File: config.mk
export PLATFORM = ihp-sg13g2
export DESIGN_NAME = id_ex_stage
export DESIGN_NICKNAME = d
export VERILOG_FILES = /design/src/rtl/id_ex_stage.sv
export SDC_FILE = /design/constraint.sdc
export NUM_CORES = 1
export LEC_CHECK = 0
export BUFFER_PORTS_ARGS = -buffer_cell sg13g2_buf_2
export CORE_MARGIN = 25
export CORE_UTILIZATION = 52
export CTS_CLUSTER_DIAMETER = 50
export DETAILED_ROUTE_END_ITERATION = 10
export PLACE_DENSITY = 0.83
export SLEW_MARGIN = 20
export SYNTH_ARGS = -nofsm -noshare
export SYNTH_HDL_FRONTEND = slang
export SYNTH_SLANG_ARGS = --single-unit
File: constraint.sdc
create_clock -name clk -period 4.3 [get_ports clk]
set_input_delay 0.86 -clock clk [delete_from_list [all_inputs] [get_ports clk]]
set_output_delay 0.86 -clock clk [all_outputs]
set_load 0.03 [all_outputs]
File: src/rtl/id_ex_stage.sv
// ID/EX pipeline register for the execute-stage ALU: captures decoded fields and
// register reads, forwards from EX/MEM and MEM/WB, and raises a load-use stall.
module id_ex_stage #(
    parameter int XLEN       = 32,
    parameter int REG_ADDR_W = 5
) (
    input  logic                  clk,
    input  logic                  reset,
    input  logic                  id_valid,
    input  logic [XLEN-1:0]       id_pc,
    input  logic [6:0]            id_opcode,
    input  logic [2:0]            id_funct3,
    input  logic [6:0]            id_funct7,
    input  logic [REG_ADDR_W-1:0] id_rs1,
    input  logic [REG_ADDR_W-1:0] id_rs2,
    input  logic [REG_ADDR_W-1:0] id_rd,
    input  logic [XLEN-1:0]       id_rs1_data,
    input  logic [XLEN-1:0]       id_rs2_data,
    input  logic [XLEN-1:0]       id_immediate,
    input  logic                  flush,
    input  logic                  stall_in,
    input  logic [REG_ADDR_W-1:0] exmem_rd,
    input  logic                  exmem_regwrite,
    input  logic [XLEN-1:0]       exmem_result,
    input  logic [REG_ADDR_W-1:0] memwb_rd,
    input  logic                  memwb_regwrite,
    input  logic [XLEN-1:0]       memwb_result,
    output logic                  ex_valid,
    output logic [XLEN-1:0]       ex_pc,
    output logic [6:0]            ex_opcode,
    output logic [2:0]            ex_funct3,
    output logic [6:0]            ex_funct7,
    output logic [XLEN-1:0]       ex_immediate,
    output logic [XLEN-1:0]       ex_operand1,
    output logic [XLEN-1:0]       ex_operand2,
    output logic [XLEN-1:0]       ex_store_data,
    output logic [REG_ADDR_W-1:0] ex_rd,
    output logic                  ex_regwrite,
    output logic                  ex_memread,
    output logic                  hazard_stall
);

    localparam logic [6:0] OP_REG    = 7'b0110011;
    localparam logic [6:0] OP_IMM    = 7'b0010011;
    localparam logic [6:0] OP_AUIPC  = 7'b0010111;
    localparam logic [6:0] OP_LUI    = 7'b0110111;
    localparam logic [6:0] OP_JAL    = 7'b1101111;
    localparam logic [6:0] OP_LOAD   = 7'b0000011;
    localparam logic [6:0] OP_BRANCH = 7'b1100011;
    localparam logic [6:0] OP_STORE  = 7'b0100011;

    logic                  valid_q,    valid_d;
    logic [XLEN-1:0]       pc_q,       pc_d;
    logic [6:0]            opcode_q,   opcode_d;
    logic [2:0]            funct3_q,   funct3_d;
    logic [6:0]            funct7_q,   funct7_d;
    logic [XLEN-1:0]       imm_q,      imm_d;
    logic [REG_ADDR_W-1:0] rs1_q,      rs1_d;
    logic [REG_ADDR_W-1:0] rs2_q,      rs2_d;
    logic [XLEN-1:0]       rs1_data_q, rs1_data_d;
    logic [XLEN-1:0]       rs2_data_q, rs2_data_d;
    logic [REG_ADDR_W-1:0] rd_q,       rd_d;
    logic                  regwrite_q, regwrite_d;
    logic                  memread_q,  memread_d;

    logic       id_uses_rs1;
    logic       id_uses_rs2;
    logic       id_writes_rd;
    logic [6:0] cap_opcode;
    logic       load_use;
    logic [XLEN-1:0] fwd_rs1;
    logic [XLEN-1:0] fwd_rs2;
    logic            shift_imm;

    // Invalid decode slots are captured with opcode 0 so the ALU outputs 0.
    assign cap_opcode = id_valid ? id_opcode : 7'b0;

    always_comb begin
        id_uses_rs1  = !(id_opcode inside {OP_LUI, OP_AUIPC, OP_JAL});
        id_uses_rs2  = id_opcode inside {OP_REG, OP_BRANCH, OP_STORE};
        id_writes_rd = cap_opcode inside {OP_REG, OP_IMM, OP_AUIPC, OP_LUI, OP_JAL, OP_LOAD};
    end

    always_comb begin
        load_use = valid_q && memread_q && (rd_q != '0) && id_valid &&
                   ((id_uses_rs1 && (id_rs1 == rd_q)) || (id_uses_rs2 && (id_rs2 == rd_q)));
        hazard_stall = load_use && !flush;
    end

    always_comb begin
        valid_d    = valid_q;
        pc_d       = pc_q;
        opcode_d   = opcode_q;
        funct3_d   = funct3_q;
        funct7_d   = funct7_q;
        imm_d      = imm_q;
        rs1_d      = rs1_q;
        rs2_d      = rs2_q;
        rs1_data_d = rs1_data_q;
        rs2_data_d = rs2_data_q;
        rd_d       = rd_q;
        regwrite_d = regwrite_q;
        memread_d  = memread_q;
        if (flush || (!stall_in && hazard_stall)) begin
            valid_d    = 1'b0;
            pc_d       = '0;
            opcode_d   = '0;
            funct3_d   = '0;
            funct7_d   = '0;
            imm_d      = '0;
            rs1_d      = '0;
            rs2_d      = '0;
            rs1_data_d = '0;
            rs2_data_d = '0;
            rd_d       = '0;
            regwrite_d = 1'b0;
            memread_d  = 1'b0;
        end else if (!stall_in) begin
            valid_d    = id_valid;
            pc_d       = id_pc;
            opcode_d   = cap_opcode;
            funct3_d   = id_funct3;
            funct7_d   = id_funct7;
            imm_d      = id_immediate;
            rs1_d      = id_rs1;
            rs2_d      = id_rs2;
            rd_d       = id_rd;
            regwrite_d = id_writes_rd && (id_rd != '0);
            memread_d  = (cap_opcode == OP_LOAD);
            // The register file is written this same edge, so its read data is stale.
            rs1_data_d = (memwb_regwrite && (memwb_rd != '0) && (memwb_rd == id_rs1))
                         ? memwb_result : id_rs1_data;
            rs2_data_d = (memwb_regwrite && (memwb_rd != '0) && (memwb_rd == id_rs2))
                         ? memwb_result : id_rs2_data;
        end
    end

    always_ff @(posedge clk or posedge reset) begin
        if (reset) begin
            valid_q    <= 1'b0;
            pc_q       <= '0;
            opcode_q   <= '0;
            funct3_q   <= '0;
            funct7_q   <= '0;
            imm_q      <= '0;
            rs1_q      <= '0;
            rs2_q      <= '0;
            rs1_data_q <= '0;
            rs2_data_q <= '0;
            rd_q       <= '0;
            regwrite_q <= 1'b0;
            memread_q  <= 1'b0;
        end else begin
            valid_q    <= valid_d;
            pc_q       <= pc_d;
            opcode_q   <= opcode_d;
            funct3_q   <= funct3_d;
            funct7_q   <= funct7_d;
            imm_q      <= imm_d;
            rs1_q      <= rs1_d;
            rs2_q      <= rs2_d;
            rs1_data_q <= rs1_data_d;
            rs2_data_q <= rs2_data_d;
            rd_q       <= rd_d;
            regwrite_q <= regwrite_d;
            memread_q  <= memread_d;
        end
    end

    // x0 reads as zero no matter what was captured or what is in flight.
    always_comb begin
        if (rs1_q == '0)
            fwd_rs1 = '0;
        else if (exmem_regwrite && (exmem_rd == rs1_q))
            fwd_rs1 = exmem_result;
        else if (memwb_regwrite && (memwb_rd == rs1_q))
            fwd_rs1 = memwb_result;
        else
            fwd_rs1 = rs1_data_q;

        if (rs2_q == '0)
            fwd_rs2 = '0;
        else if (exmem_regwrite && (exmem_rd == rs2_q))
            fwd_rs2 = exmem_result;
        else if (memwb_regwrite && (memwb_rd == rs2_q))
            fwd_rs2 = memwb_result;
        else
            fwd_rs2 = rs2_data_q;
    end

    assign shift_imm = (opcode_q == OP_IMM) && ((funct3_q == 3'b001) || (funct3_q == 3'b101));

    assign ex_valid      = valid_q;
    assign ex_pc         = pc_q;
    assign ex_opcode     = opcode_q;
    assign ex_funct3     = funct3_q;
    assign ex_funct7     = funct7_q;
    assign ex_immediate  = imm_q;
    assign ex_rd         = rd_q;
    assign ex_regwrite   = regwrite_q;
    assign ex_memread    = memread_q;
    assign ex_operand1   = fwd_rs1;
    assign ex_operand2   = shift_imm ? {{(XLEN-5){1'b0}}, imm_q[4:0]} : fwd_rs2;
    assign ex_store_data = fwd_rs2;

endmodule

==> flow_metrics.py <==
metrics = {
    "worst_setup_path": {
        "required_ns": 3.44,
        "worst_setup_path_end_kind": "output pin",
        "crit_chain": "buf_2 -> xor2_1 -> nor4_1 -> buf_1 -> buf_1 -> and3_1 -> nor3_1 -> nor3_1 -> buf_2",
        "cp_slowest_cell": "nor4_1",
        "critical_path_class": "input pin to output pin",
        "start_kind": "input pin",
        "cp_max_fo": 8,
        "max_stage_delay_ns": 0.65,
        "cp_data_arrival_time_ns": 2.77,
    },
    "pwr": {
        "power_density_nw_per_um2": 182,
        "peakVddDrop_v": 0.00310,
        "power_leakage_nw": 925,
    },
    "synthesis": {
        "synthMuxAreaShare": 0.0603,
        "ys_seq_area_frac": 0.415,
        "synth_ff_type": "dfrbpq_1",
        "avgSynthCellArea_um2": 16.1,
        "synth_compound_area_frac": 0.146,
        "synth_cells": 1196,
        "yosys_warnings": 1,
        "synth_comb_area_leader": "simple AND/OR/NAND/NOR gates",
        "synth_nets": 1437,
        "synth_area_leaders": "dfrbpq_1, a21o_1, and2_1, nor3_1, mux2_1",
        "yosysTopAreaCell": "dfrbpq_1",
        "yosysMostFrequentCell": "and2_1",
        "synth-simple-area-share": 0.251,
        "ys_top_cells_by_count": "and2_1, a21o_1, dfrbpq_1, nor3_1, nor2_1",
        "ys_ff_latch": 163,
        "synth_xor_xnor_area_share": 0.0302,
        "syn_area_um2": 19300,
        "ys_types": 30,
        "synth_top_area_share": 0.415,
    },
    "status": {
        "outcome": "finished, violations left",
        "violations": "fanout limit",
    },
    "route": {
        "drc_errors": 0,
        "drt_first_iter_violations": 877,
        "wl_mm": 57.1,
        "drtPass1Iterations": 5,
        "metal2Wirelength_mm": 28.2,
        "wl_per_cell_um": 33.1,
        "wl_metal3_mm": 26.0,
        "vias": 10500,
        "detail-route-antenna-nets": 0,
        "wl_metal4_mm": 2.67,
        "avgViaCountPerCell": 6.10,
    },
    "sta": {
        "layout_setup_ws_ns": 0.674,
        "period_share": 0.843,
        "fin_skew_ns": 0.00672,
        "slew_headroom": 0.687,
        "worst_pin_slew_ns": 0.786,
        "timing.hold.ws_ns": 0.344,
        "finalSetupTns_ns": 0,
        "fmax_mhz": 276,
        "finalSetupViolations": 0,
        "finalWorstPathRequiredPeriod_ns": 3.63,
        "slew_viol_final": 0,
        "rsz0062_at_grt": "no",
        "hold_viol": 0,
        "drv_fanout": 1,
    },
    "die": {
        "die_h_um": 242,
        "io_pins": 427,
        "rows": 50,
        "start_util": 0.532,
        "taps": 0,
        "die_w_um": 242,
        "die_area_um2": 58800,
        "core_area_um2": 36200,
    },
    "hold_path": {
        "hp-class": "flop to flop",
    },
    "layout": {
        "nets": 1964,
        "synthToLayoutAreaGrowth_pct": 26.1,
        "instances_no_fill": 1724,
        "final_util": 0.671,
        "layout-drive-gt1-share": 0.282,
        "diodes": 0,
    },
    "clock_tree": {
        "cts_root_buffer": "buf_8",
        "clk_pin_slew_ns": 0.03,
        "clockBufferDepth": 3,
        "worst_skew_pair.late_latency_ns": 0.37,
        "cts_setup_buffers": 0,
        "cts.repair.resized": 0,
        "cts.sinks": 163,
        "cts_tree": "done",
        "postCtsHoldBufs": 0,
        "h-tree-depth": 5,
        "cts_buffers": 49,
    },
    "flow_run": {
        "maxCapViolCount": 0,
    },
    "placed_design": {
        "post-place-ws_ns": 0.750,
        "dp.cells": 1672,
        "post-dp-hpwl_mm": 48.0,
        "port-buffer-count": 426,
        "gp_congestion": 0.634,
    },
    "grt": {
        "grt_pass1_wl_mm": 82.7,
        "grt_usage": 0.125,
        "grt_pass1_vias": 10900,
        "antenna_found_initial": 0,
        "grt_max_degree": 17,
        "gr-total-overflow": 0,
    },
}
==> critical path: cells and delay by family <==
kind / cells / cell delay, ns
XOR/XNOR: 1 / 0.11
buffers and inverters: 4 / 0.77
AND/OR/NAND/NOR: 4 / 1.03
==> layout make-up <==
cell class / count / area (um^2)
clock inverter: 3 / 16.3
clock buffer: 49 / 1500
sequential: 163 / 7990
fill: 1773 / 11900
inverter: 69 / 376
timing repair buffer: 582 / 5020
multi-input combinational: 858 / 9390
==> cells by family (layout without fill, tap and decap cells) <==
group	after synthesis	in the layout
AOI/OAI and AO/OA	243	243
and+or+nand+nor	511	511
muxes	64	64
buffers and inverters	175	703
DFF	163	163
xor gates and xnor gates	40	40
==> state kept, by name, summed over array words and instances, names as in the netlist, 7 cells and up <==
signal and flops:
ex_immediate 32, rs1_data_q 32, ex_opcode 7, ex_pc 32, rs2_data_q 32, ex_funct7 7
==> placed cells by master (no fill, tap or decap), types with 6 or more instances in the layout <==
cell	netlist	layout
xnor2_1	14	14
inv_1	69	72
buf_2	21	429
and2_1	172	172
o21ai_1	12	12
buf_16	8	16
a21oi_1	66	66
buf_8	14	33
nor3_1	158	158
nand2_1	7	7
and3_1	66	66
mux2_1	64	64
nor2_1	71	71
xor2_1	26	26
dfrbpq_1	163	163
nand3_1	6	6
a21o_1	164	164
buf_1	40	151
nor4_1	8	8
==> metrics by stage <==
| stage | total power [mW] | area, um^2 |
|---|---|---|
| 4_1_cts | 4.42 | 24300 |
| 5_1_grt | 4.54 | 24300 |
| 2_1_floorplan | 2.58 | 19300 |
| 6_report | 4.41 | 24300 |
| 3_5_place_dp | 2.81 | 22800 |
| 3_3_place_gp | 2.79 | 22800 |
==> metal layers <==
metal | up-vias | share of wire | GRT usage
Metal1 | 5240 | - | -
Metal2 | 4890 | 0.49 | 0.302
Metal5 | - | 0.0029 | 0
Metal3 | 376 | 0.46 | 0.205
Metal4 | 12 | 0.047 | 0.00446
==> power breakdown <==
group	switching, mW	internal (mW)
logic	0.371	0.242
clock network	0.510	1.10
registers	0.0328	2.15
==> worst paths after layout <==
kind	start	end	slack, ns	cells past startpoint
max	memwb_rd[0]	ex_operand1[29]	0.67	9
min	ex_immediate[6]	ex_immediate[6]	0.34	2
max reg2reg	ex_rd[2]	ex_immediate[14]	2.17	9
min reg2reg	ex_immediate[6]	ex_immediate[6]	0.34	2
max in group asynchronous	reset	ex_immediate[17]	2.48	6
min in group asynchronous	reset	rs1_data_q[4]	0.97	3
Note: power is estimated with default switching activity, not from simulation.
